$ cat config.mk
export PLATFORM = asap7
export DESIGN_NAME = roulette_game_ctrl
export DESIGN_NICKNAME = d
export VERILOG_FILES = /design/src/rtl/roulette_game_ctrl.sv
export SDC_FILE = /design/constraint.sdc
export NUM_CORES = 1
export LEC_CHECK = 0
export BUFFER_PORTS_ARGS = -buffer_cell BUFx3_ASAP7_75t_R
export CAP_MARGIN = 20
export CORE_MARGIN = 1
export CORE_UTILIZATION = 63
export CORNER = WC
export CTS_BUF_LIST = BUFx4_ASAP7_75t_R
export DETAILED_ROUTE_END_ITERATION = 10
export GPL_TIMING_DRIVEN = 0
export PLACE_DENSITY = 0.87
export SLEW_MARGIN = 20
export SYNTH_ARGS = -nofsm -noshare
export SYNTH_HDL_FRONTEND = slang
export SYNTH_SLANG_ARGS = --single-unit
$ cat constraint.sdc
# times in ps, capacitances in fF
create_clock -name clk -period 692 [get_ports clk]
set_input_delay 34.6 -clock clk [delete_from_list [all_inputs] [get_ports clk]]
set_output_delay 34.6 -clock clk [all_outputs]
set_load 1 [all_outputs]
$ cat src/rtl/roulette_game_ctrl.sv
// Roulette game sequencer: start edge + guess -> fast spin, staged slowdown, stop, win/lose verdict.
// Ports: clk, nrst (sync, active-low), start (level, synchronised), guess[2:0] (0..5 valid);
//        seg[5:0] one-hot lit segment, busy (SPIN/DECEL), win/lose (held in RESULT).
module roulette_game_ctrl #(
    parameter int TICK_DIV     = 2500000,
    parameter int SPIN_STEPS   = 24,
    parameter int DECEL_STAGES = 4
) (
    input  logic       clk,
    input  logic       nrst,
    input  logic       start,
    input  logic [2:0] guess,
    output logic [5:0] seg,
    output logic       busy,
    output logic       win,
    output logic       lose
);
    localparam int PW = $clog2(TICK_DIV);
    localparam int SW = $clog2(SPIN_STEPS + 6);
    localparam int TW = DECEL_STAGES + 1;

    typedef enum logic [1:0] {IDLE, SPIN, DECEL, RESULT} state_t;

    state_t          state, state_nxt;
    logic [PW-1:0]   prescaler;
    logic [2:0]      seed_cnt;
    logic            start_q;
    logic [2:0]      guess_r, guess_nxt;
    logic [2:0]      pos, pos_nxt;
    logic [5:0]      seg_r, seg_nxt;
    logic [SW-1:0]   steps_left, steps_nxt;
    logic [TW-1:0]   period, period_nxt;
    logic [TW-1:0]   tcnt, tcnt_nxt;
    logic [2:0]      stage, stage_nxt;
    logic            win_r, win_nxt;
    logic            lose_r, lose_nxt;

    logic            tick;
    logic            accept;
    logic            step;
    logic [2:0]      pos_inc;

    assign tick    = (prescaler == PW'(TICK_DIV - 1));
    assign accept  = start & ~start_q & (guess <= 3'd5);
    assign step    = tick && (tcnt == period - TW'(1));
    assign pos_inc = (pos == 3'd5) ? 3'd0 : pos + 3'd1;

    // Free-running prescaler, seed counter and edge-detect flop.
    always_ff @(posedge clk) begin
        if (!nrst) begin
            prescaler <= '0;
            seed_cnt  <= '0;
            start_q   <= 1'b0;
        end else begin
            prescaler <= tick ? '0 : prescaler + PW'(1);
            seed_cnt  <= (seed_cnt == 3'd5) ? 3'd0 : seed_cnt + 3'd1;
            start_q   <= start;
        end
    end

    always_ff @(posedge clk) begin
        if (!nrst) begin
            state      <= IDLE;
            guess_r    <= '0;
            pos        <= '0;
            seg_r      <= 6'b000001;
            steps_left <= '0;
            period     <= TW'(1);
            tcnt       <= '0;
            stage      <= '0;
            win_r      <= 1'b0;
            lose_r     <= 1'b0;
        end else begin
            state      <= state_nxt;
            guess_r    <= guess_nxt;
            pos        <= pos_nxt;
            seg_r      <= seg_nxt;
            steps_left <= steps_nxt;
            period     <= period_nxt;
            tcnt       <= tcnt_nxt;
            stage      <= stage_nxt;
            win_r      <= win_nxt;
            lose_r     <= lose_nxt;
        end
    end

    always_comb begin
        state_nxt  = state;
        guess_nxt  = guess_r;
        pos_nxt    = pos;
        seg_nxt    = seg_r;
        steps_nxt  = steps_left;
        period_nxt = period;
        tcnt_nxt   = tcnt;
        stage_nxt  = stage;
        win_nxt    = win_r;
        lose_nxt   = lose_r;
        case (state)
            IDLE, RESULT: begin
                if (accept) begin
                    state_nxt  = SPIN;
                    guess_nxt  = guess;
                    steps_nxt  = SW'(SPIN_STEPS) + SW'(seed_cnt);
                    period_nxt = TW'(1);
                    tcnt_nxt   = '0;
                    stage_nxt  = '0;
                    win_nxt    = 1'b0;
                    lose_nxt   = 1'b0;
                end
            end
            SPIN, DECEL: begin
                if (step) begin
                    pos_nxt   = pos_inc;
                    seg_nxt   = {seg_r[4:0], seg_r[5]};
                    tcnt_nxt  = '0;
                    steps_nxt = steps_left - SW'(1);
                    // Last step of the current phase (spin or one slowdown stage).
                    if (steps_left == SW'(1)) begin
                        if (state == SPIN) begin
                            state_nxt  = DECEL;
                            stage_nxt  = 3'd1;
                            period_nxt = TW'(2);
                            steps_nxt  = SW'(6);
                        end else if (stage < 3'(DECEL_STAGES)) begin
                            stage_nxt  = stage + 3'd1;
                            period_nxt = period << 1;
                            steps_nxt  = SW'(6);
                        end else begin
                            state_nxt = RESULT;
                            win_nxt   = (pos_inc == guess_r);
                            lose_nxt  = (pos_inc != guess_r);
                        end
                    end
                end else if (tick) begin
                    tcnt_nxt = tcnt + TW'(1);
                end
            end
            default: state_nxt = IDLE;
        endcase
    end

    assign seg  = seg_r;
    assign busy = (state == SPIN) || (state == DECEL);
    assign win  = win_r;
    assign lose = lose_r;
endmodule

Word level (Yosys, flattened, before mapping) --
Index checks and enable logic that the tools add are counted.
Storage, ports and cells: register bits after elaboration 60, input port bits 6, output and inout bits 9, logic and storage cells 99
Operators by class: $add $sub $neg 8, magnitude comparators 2, equality and inequality tests 18, mux-type cells 40, bitwise gates (word level) 4, reductions and logical operators 14
Operators with widths (count):
- $mux W5 | 13
- $pmux W5 S2 | 3
- $add A22 B1 Y22 const B | 1
- $eq A22 B22 Y1 const B | 1
- $mux W3 | 6
- $mux W2 | 5
- $ne A2 B2 Y1 const B | 5
- $sub A5 B1 Y5 const B | 2
- $add A3 B1 Y3 const B | 3
- $mux W1 | 9
- $ne A3 B3 Y1 const B | 3
- $reduce_and A2 Y1 | 4
- $reduce_and A4 Y1 | 2
- $reduce_or A2 Y1 | 4
- $eq A3 B3 Y1 const B | 2
- $pmux W3 S2 | 1
- $add A4 B4 Y5 const A | 1
- $add A5 B1 Y5 const B | 1
- $eq A5 B1 Y1 const B | 1
- $eq A5 B5 Y1 | 1
- $reduce_and A5 Y1 | 1
- $eq A2 B2 Y1 const B | 2
- $pmux W1 S2 | 2
- $pmux W2 S2 | 1
- other kinds (10) | 12

Logic depth before layout (Yosys ltp) --
Gate-level depths: netlist (run 1).
depth in word-level cells 8, gate-level depth with buffers 10, depth with buffers taken out 7

Least setup slack after synthesis (run 1) --
Ideal clock, no wire load.
kind flip-flop to flip-flop, start register prescaler[0], end register prescaler[21], library setup time 29.1 ps, arrival 527.4 ps, data required time 662.9 ps, setup slack 135.5 ps, cell stages (with the launch flop) 9, buffers on the path 1, cells stage by stage DFFHQNx1 -> OR5x1 -> BUFx3 -> OR4x1 -> OR4x1 -> OR3x1 -> OR2x2 -> OAI21x1 -> AND3x2
Between the ends: cells in the longest elaborated chain, start to end 2, elaborated cells between the ends (all ways) 3, those cells by class add/sub: 1; eq/ne: 1; reduce/logical: 1
RTL lines:
- from (decl) | line 25 | logic [PW-1:0] prescaler;
- from (signal assigned) | line 55 | prescaler <= tick ? '0 : prescaler + PW'(1);
- branches (longest 2 deep; another with $add A22 B1 Y22)
Parallel ways; which one is timed is not known. A chain may end at the register's enable or synchronous reset.

Final worst setup path (run 1) --
Ends and elaborated chain as after synthesis.

==> metrics.cfg, run 1 <==
[placed_design]
io_buffer_count=14
dp_hpwl_um=531.6
gp_congestion=0.5211
dp_slack_ps=110.0
dpl-instance-area_um2=48.10
place_inst=439

[sta]
drv_slew=0
period_needed_ps=583.9
clock_skew_ps=5.972
max_freq_ghz=1.713
setup_ws_ps=108.1
finalHoldWorstSlack_ps=9.647
worst_pin_slew_ps=106.3
fin_crit_sh=0.8438
fin_setup_tns_ps=0
rsz0062_at_grt=no
setup_viol=0
maxSlewHeadroom=0.6679
finalHoldViolCount=0

[worst_setup_path]
cp_common_cell=OR4x1
path_buf_inv=1
reg2reg_from=prescaler[0]
crit_type=reg2reg
cp-end-kind=flip-flop
slowest_stage=DFFHQNx1
cpPeakStageDelay_ps=105
crit_fanout=7
cp.required_ps=760
crit_family=simple AND/OR/NAND/NOR gates
setup.worst_path.start_class=flip-flop
arrival_ps=652
cp_cell_sequence=OR5x1 -> BUFx3 -> OR4x1 -> OR4x1 -> OR3x1 -> OR2x2 -> OAI21x1 -> AND3x2
cp-startpoint=prescaler[0]

[floorplan]
row_count=31
dieArea_um2=109.3
start_util=0.6392
die_width_um=10.46
io_pins=15
die_h_um=10.46
core_um2=70.51

[layout]
diodes=0
mostFrequentLayoutCells=DFFHQNx1, INVx1, AND3x1
stdcell_count=458
area_growth_pct=10.45
fin_area_um2=49.78
layout.nets=397
drive_above_1_share=0.3359
fin_util=0.7060
final_common_cell=DFFHQNx1

[pwr]
swShare=0.2670
p_clk_frac=0.304
seqPwrFrac=0.509
p_int_mw=0.1274
power.share.combinational=0.186
irDropWorstVdd_v=0.001060
p_sw_mw=0.04663
power_mw=0.1746
p_per_area_mw_per_mm2=3509
p_leak_nw=656.5

[grt]
grt_pass1_wl_um=1226
grt_pass1_vias=2910
grt_max_degree=11
grtUsageTotal=0.08617
overflow=0

[clock_network]
cts_tree=done
cts.clk_slew.worst_paths_ps=29
cts.hold.buffers_added=2
clock_path_buffers=2
cts_num_sinks=60
cts_made_buffers=9
cts_root_buffer=BUFx4
cts_resized=0
clk_latency_ps=89
postCtsSetupBuffers=0
cts_max_level=3

[synth]
yosysWarnings=1
synth_area_per_cell_um2=0.1242
asyncSetResetFlopFracSynth=0
ys.flop_type=DFFHQNx1
postSynthCellCount=363
syn_nets=369
synth_area_um2=45.07
seq_area_frac_synth=0.3882
synth.distinct_cells=29
synth-seq-cells=60

[route]
drt_wl_total_um=725
routed_via_density=6.753
firstDrtPassIters=4
via_count=3093
drc=0
ant_nets=0
wl_per_cell_um=1.583
drtIter0Drc=76

[min_path]
holdCritPathClass=in2reg
hold_path_startpoint=nrst

[job]
cap_violations=0

[run_status]
status=finished, final reports clean

==> logic make-up (layout without fill, tap and decap cells) <==
family,after synthesis,after routing,synth area share
compound gates,67,67,0.1634
xor+xnor,13,13,0.04626
buf+inv,68,101,0.08379
flops,60,60,0.3882
simple gates,155,155,0.3183
==> power by group through the flow <==
stage	Sequential [mW]	Clock (mW)	Combinational, mW
floorplan	0.0915	0	0.0279
global placement	0.0919	0	0.0316
detailed placement	0.0920	0	0.0320
CTS	0.0890	0.0534	0.0323
global route	0.0892	0.0562	0.0340
finish	0.0890	0.0531	0.0325
==> per-layer routing <==
| metal | wire length [um] | part of all wire | global-route usage |
|---|---|---|---|
| M2 | 298 | 0.41 | 0.1925 |
| M3 | 363 | 0.50 | 0.1715 |
| M4 | 45 | 0.062 | 0.02461 |
| M5 | 18 | 0.025 | 0.03174 |
| M6 | 0 | 0 | 0 |
| M7 | 0 | 0 | 0 |
==> area by class of cell <==
class	instances	area [um2]
plain buffers	27	1.983
clock buffers	12	1.225
clock inverters	4	0.2333
fillers	350	20.73
inverters	41	1.793
multi-input cells	235	23.79
flip-flops and latches	60	17.50
well taps	62	1.808
repair buffers	17	1.443
==> flip-flops by register name (all words and copies together) (netlist names) <==
register and count:
seg 6, pos 3, start_q 1, state 2
period 5, stage 3, win 1, guess_r 3
steps_left 5, tcnt 5, prescaler 22, lose 1
seed_cnt 3
==> worst paths after layout <==
kind / end / slack, ps / cells after the start
worst max-delay path: prescaler[21] / 108 / 8
worst min-delay path: period[0] / 10 / 4
worst max register to register: prescaler[21] / 108 / 8
worst min register to register: steps_left[1] / 95 / 1
==> synth_stat cells (all sizes together), types with 3 or more instances <==
cell / number / area [um2]
NAND2: 31 / 2.712
OA211: 17 / 1.983
OAI21: 10 / 1.166
XOR2: 5 / 0.8019
AND3: 42 / 3.689
OR2: 11 / 0.9623
NOR2: 9 / 0.7873
AOI21: 4 / 0.4666
OA21: 11 / 1.123
BUF: 27 / 1.983
AND4: 6 / 0.6124
AO21: 17 / 1.487
OR3: 17 / 1.487
AND5: 4 / 0.4666
AND2: 18 / 1.575
XNOR2: 8 / 1.283
NOR3: 3 / 0.4811
INV: 41 / 1.793
OR4: 10 / 1.021
DFFHQN: 60 / 17.50
==> worst reg2reg max path, stage delays in order (launching register included) <==
cell and delay, ps:
DFFHQNx1 105, OR5x1 71, BUFx3 40, OR4x1 89, OR4x1 82, OR3x1 62, OR2x2 53, OAI21x1 22
AND3x2 42
Note: power is estimated with default switching activity, not from simulation.
==> run 2, diff against run 1 <==
Settings changed: ABC_AREA set to 1, CORE_UTILIZATION 63 to 64, PLACE_DENSITY 0.87 to 0.88.
Clock period 692 ps to 570 ps, I/O delays scaled along.
==> metrics.cfg, run 2 <==
[clock_network]
cts.clk_slew.worst_paths_ps=32  ; +4 ps
cts_tree=done
cts_num_sinks=60  ; unchanged
postCtsSetupBuffers=0  ; unchanged
clk_latency_ps=89  ; about the same
cts_root_buffer=BUFx4
clock_path_buffers=2  ; unchanged
cts_made_buffers=9  ; unchanged
cts_resized=0  ; unchanged
cts_max_level=3  ; unchanged

[synth]
asyncSetResetFlopFracSynth=0  ; unchanged
synth_area_um2=52.82  ; +17%
synth_top_area_share=0.3312  ; -0.05701
synth_most_common_cell=DFFHQNx1
synth.distinct_cells=39  ; +34%
synth-seq-cells=60  ; unchanged
ys.flop_type=DFFHQNx1
yosysWarnings=1  ; unchanged
postSynthCellCount=414  ; +14%
seq_area_frac_synth=0.3312  ; -0.05701
synthTopCellsByCount=DFFHQNx1, NAND2x1, INVx1
yosys.area.top_type=DFFHQNx1
syn_nets=420  ; +14%
synth_area_leaders=DFFHQNx1, NAND2x1, AOI21x1, AND3x1, OA21x2
synth_area_per_cell_um2=0.1276  ; +2.8%

[worst_setup_path]
cp-end-kind=flip-flop
crit_type=reg2reg
setup.worst_path.start_class=flip-flop
cp.required_ps=636  ; -125 ps
crit_fanout=10  ; +3
r2r_slack_ps=85  ; -23 ps
arrival_ps=550  ; -102 ps

[layout]
drive_above_1_share=0.3222  ; -0.01364
largest-register=prescaler
final_common_cell=DFFHQNx1
seqCellArea_um2=17.50  ; unchanged
fin_util=0.7197  ; +0.01370
fin_area_um2=57.82  ; +16%
diodes=0  ; unchanged
fillers=397  ; +13%
layout.nets=451  ; +14%
largest_register_ffs=22  ; unchanged
mostFrequentLayoutCells=DFFHQNx1, NAND2x1, INVx1
area_growth_pct=9.468
multi_input_comb_area_um2=30.76  ; +29%

[sta]
clock_skew_ps=6.552  ; +0.5800 ps
fin_setup_tns_ps=0  ; unchanged
worst_pin_slew_ps=118.7  ; +12.41 ps
maxSlewHeadroom=0.6291  ; -0.03879
fin_crit_sh=0.8501  ; +0.006332
finalHoldWorstSlack_ps=7.919  ; -1.729 ps
setup_ws_ps=85.44  ; -22.67 ps
finalHoldViolCount=0  ; unchanged
drv_slew=0  ; unchanged
rsz0062_at_grt=no
max_freq_ghz=2.064  ; +20%
setup_viol=0  ; unchanged
period_needed_ps=484.6  ; -99.33 ps

[floorplan]
die_width_um=11.08  ; +6.0%
core_um2=80.35  ; +14%
dieArea_um2=122.9  ; +12%
start_util=0.6574  ; +0.01824
io_pins=15  ; unchanged
die_h_um=11.08  ; +6.0%
row_count=33  ; +6.5%

[pwr]
p_leak_nw=741.4  ; +13%
irDropWorstVdd_v=0.001647  ; +55%
p_per_area_mw_per_mm2=4201  ; +20%
power.share.combinational=0.282  ; +0.096
p_int_mw=0.1632  ; +28%
p_sw_mw=0.07893  ; +69%
seqPwrFrac=0.458  ; -0.051
p_clk_frac=0.260  ; -0.044
swShare=0.3249  ; +0.05791

[placed_design]
dp_slack_ps=90.11  ; -19.92 ps
dpl-instance-area_um2=55.97  ; +16%
io_buffer_count=14  ; unchanged
dp_hpwl_um=614  ; +16%
gp_congestion=0.5191  ; -0.38%

[min_path]
holdCritPathClass=in2reg

[job]
cap_violations=0  ; unchanged

[grt]
grt_max_degree=11  ; unchanged
grt_pass1_vias=3246  ; +12%
grtUsageTotal=0.08593  ; -0.0002334
grt_pass1_wl_um=1390  ; +13%
overflow=0  ; unchanged

[route]
firstDrtPassIters=3  ; -1
drt_wl_total_um=793  ; +9.4%
via_count=3389  ; +9.6%
wl_per_cell_um=1.537  ; -2.9%
drtIter0Drc=44  ; -42%
ant_nets=0  ; unchanged
drc=0  ; unchanged
routed_via_density=6.568  ; -2.7%

[run_status]
status=finished, final reports clean

[run 2: changes by cell type after synthesis, moves of 15 or more]
cell     before  now
NAND2x1      31   50
NOR2x2        0   15
AOI21x1       4   26
OA211x2      17    1
NOR2x1        9   24
BUFx2        26    5
[run 2: final timing paths]
kind | start | to | cells after the start
worst max register to register | prescaler[0] | stage[2] | 11
worst min-delay path | nrst | prescaler[10] | 3
worst min register to register | prescaler[18] | prescaler[18] | 1
worst max-delay path | prescaler[0] | stage[2] | 11
[run 2: stage by stage]
stage / power, mW / instances
floorplan: 0.1756 / 414
global route: 0.2493 / 516
global placement: 0.1819 / 494
CTS: 0.2431 / 515
finish: 0.2429 / 516
detailed placement: 0.1831 / 494
[run 2: worst max-delay path: stages, from the launching register on]
cell and delay, ps:
DFFHQNx1 110, NOR2x2 37, NAND2x2 43, NOR2x2 32, NAND3x2 39, NOR2x2 29, NAND3x2 36, NAND2x2 30
NAND2x2 24, BUFx6f 38, OAI21x1 24, NOR2x2 17
[run 2: power by group through the flow]
stage	sequential, mW	combinational [mW]	clock (mW)
3_5_place_dp	0.115	0.0679	0
3_3_place_gp	0.115	0.0669	0
4_1_cts	0.111	0.0685	0.0632
5_1_grt	0.112	0.0716	0.0659
6_report	0.111	0.0684	0.0632
2_1_floorplan	0.114	0.0611	0
[run 2: repair_timing]
item | CTS | global route
setup endpoints to repair | 0 | 0
endpoints found under the hold margin | 3 | 1
hold buffers | 5 | 1
[run 2: final cells by class]
cell class,count,area share
inverters,60,0.05043
clock buffers,10,0.01765
clock inverters,6,0.006808
repair buffers,20,0.02874
flip-flops and latches,60,0.3026
plain buffers,12,0.02849
well taps,66,0.03328
multi-input cells,282,0.5320
[run 2: kinds of logic (layout without fill, tap and decap cells)]
group	count (synthesis)	count (layout)	share of synthesized area
and+or+nand+nor	171	171	0.3439
AOI/OAI and AO/OA	98	98	0.1985
buffers and inverters	72	108	0.08639
DFF	60	60	0.3312
xor gates and xnor gates	13	13	0.04002
[run 2: metal layers]
metal / GRT usage / up-vias / wire, um
M2: 0.1912 / 1855 / 315
M1: - / 1390 / -
M7: 0 / - / 0
M3: 0.1761 / 127 / 408
M4: 0.02234 / 17 / 51
M6: 0 / 0 / 0
M5: 0.02730 / 0 / 17
==> run 3, diff against run 2 <==
Settings changed: CELL_PAD_IN_SITES_DETAIL_PLACEMENT set to 0, CELL_PAD_IN_SITES_GLOBAL_PLACEMENT set to 2, CORE_UTILIZATION 64 to 43.
==> metrics.cfg, run 3 (same netlist as run 2, synthesis figures left out) <==
[worst_setup_path]
slowest_stage=DFFHQNx1
cp-end-kind=flip-flop
cp.required_ps=639  ; +3 ps
path_buf_inv=3  ; +2
cpPeakStageDelay_ps=117  ; +8 ps
arrival_ps=552  ; +2 ps
crit_type=reg2reg
crit_fanout=8  ; -2
setup.worst_path.start_class=flip-flop
crit_family=simple AND/OR/NAND/NOR gates
cp_cell_sequence=INVx2 -> NOR2x2 -> NOR2x2 -> AND2x4 -> INVx5 -> OA21x2 -> INVx4 -> NAND3x2 -> OAI21x1 -> AOI21x1
cp_num_cells=10  ; -1
cp_common_cell=NOR2x2
reg2reg_depth=10  ; -1

[layout]
mostFrequentLayoutCells=DFFHQNx1, NAND2x1, INVx1
final_common_cell=DFFHQNx1
largest-register=prescaler
largest_register_ffs=22  ; unchanged
diodes=0  ; unchanged
fin_util=0.4886  ; -0.2310
drive_above_1_share=0.3192  ; -0.003026
area_growth_pct=10.05
layout.nets=451  ; unchanged

[clock_network]
clock_path_buffers=2  ; unchanged
cts.clk_slew.worst_paths_ps=32  ; about the same
cts_max_level=3  ; unchanged
cts_tree=done
clk_latency_ps=90  ; about the same
cts_made_buffers=9  ; unchanged
cts_num_sinks=60  ; unchanged
cts_root_buffer=BUFx4
cts_resized=0  ; unchanged

[route]
wl_per_cell_um=1.563  ; +1.7%
drc=0  ; unchanged
firstDrtPassIters=2  ; -1
ant_nets=0  ; unchanged
wl_m2_um=375  ; +19%
wl_m3_um=399  ; -2.2%
m4WireLength_um=30  ; -41%
drt_wl_total_um=825  ; +4.0%
via_count=3227  ; -4.8%
drtIter0Drc=33  ; -25%
routed_via_density=6.112  ; -6.9%

[min_path]
holdCritPathClass=in2reg
hold_path_depth=3  ; unchanged

[placed_design]
gp_congestion=0.5264  ; +1.4%
io_buffer_count=14  ; unchanged
dp_hpwl_um=640.1  ; +4.3%

[pwr]
p_leak_nw=740.2  ; -0.16%
p_per_area_mw_per_mm2=4151  ; -1.2%
irDropWorstVdd_v=0.002002  ; +22%

[sta]
finalHoldWorstSlack_ps=4.597  ; -3.321 ps
setup_viol=0  ; unchanged
maxSlewHeadroom=0.5991  ; -0.03007
period_needed_ps=482.9  ; -1.688 ps
worst_pin_slew_ps=128.3  ; +9.624 ps
finalHoldViolCount=0  ; unchanged
clock_skew_ps=6.978  ; +0.4263 ps
max_freq_ghz=2.071  ; +0.35%
drv_slew=0  ; unchanged
fin_crit_sh=0.8471  ; -0.002961
fin_setup_tns_ps=0  ; unchanged
rsz0062_at_grt=no

[run_status]
status=finished, final reports clean

[floorplan]
dieArea_um2=171.2  ; +39%
row_count=40  ; +21%
core_um2=119.0  ; +48%
start_util=0.4440  ; -0.2134
io_pins=15  ; unchanged
die_width_um=13.08  ; +18%
die_h_um=13.08  ; +18%

[grt]
grt_pass1_wl_um=1410  ; +1.4%
overflow=0  ; unchanged
grt_pass1_vias=3138  ; -3.3%
grtUsageTotal=0.06512  ; -0.02081
grt_max_degree=11  ; unchanged

[job]
cap_violations=0  ; unchanged

[run 3: cell types whose count changed in the layout (fill, tap and decap cells not counted)]
cell and change:
BUFx4 +1, INVx2 -3, INVx3 +1, INVx5 -1
[run 3: where the power goes]
group          switching, mW  internal (mW)  leakage, nW
sequential           0.00554          0.106          157
combinational         0.0372         0.0304          563
clock                 0.0335         0.0283         20.6
total                 0.0763          0.164          740
[run 3: worst paths after layout]
path | startpoint | endpoint | slack [ps]
max reg2reg | state[0] | win | 87
min reg2reg | prescaler[18] | prescaler[18] | 81
max | state[0] | win | 87
min | nrst | prescaler[17] | 5
[run 3: tightest hold or removal path, stage by stage]
cell	delay (ps)
BUFx3	23
AND2x2	38
AND3x1	28
[run 3: what timing repair did]
item	in CTS	in global routing
hold buffers	6	0
setup buffers	0	0
endpoints found under the hold margin	3	0
[run 3: layout make-up]
type / count / area, um2
clock buffer: 11 / 1.123
inverter: 60 / 2.916
timing repair buffer: 20 / 1.662
fill: 656 / 60.84
sequential: 60 / 17.50
multi-input combinational: 282 / 30.76
tap: 80 / 2.333
buffer: 12 / 1.648
clock inverter: 3 / 0.1895
[run 3: layer usage]
layer / part of all wire / vias up / GRT usage
M2: 0.45 / 1742 / 0.1517
M3: 0.48 / 77 / 0.1265
M6: 0 / 0 / 0
M5: 0.024 / 0 / 0.02471
M1: - / 1388 / -
M4: 0.036 / 20 / 0.01587
M7: 0 / - / 0
[run 3: stage by stage]
stage | area, um2 | setup WS [ps] | std cells | power (mW)
3_3_place_gp | 56.38 | 88.67 | 508 | 0.1827
4_1_cts | 58.13 | 86.80 | 528 | 0.2434
5_1_grt | 58.13 | 68.24 | 528 | 0.2499
6_report | 58.13 | 87.13 | 528 | 0.2413
3_5_place_dp | 56.38 | 86.83 | 508 | 0.1832
2_1_floorplan | 52.82 | 125.4 | 414 | 0.1756
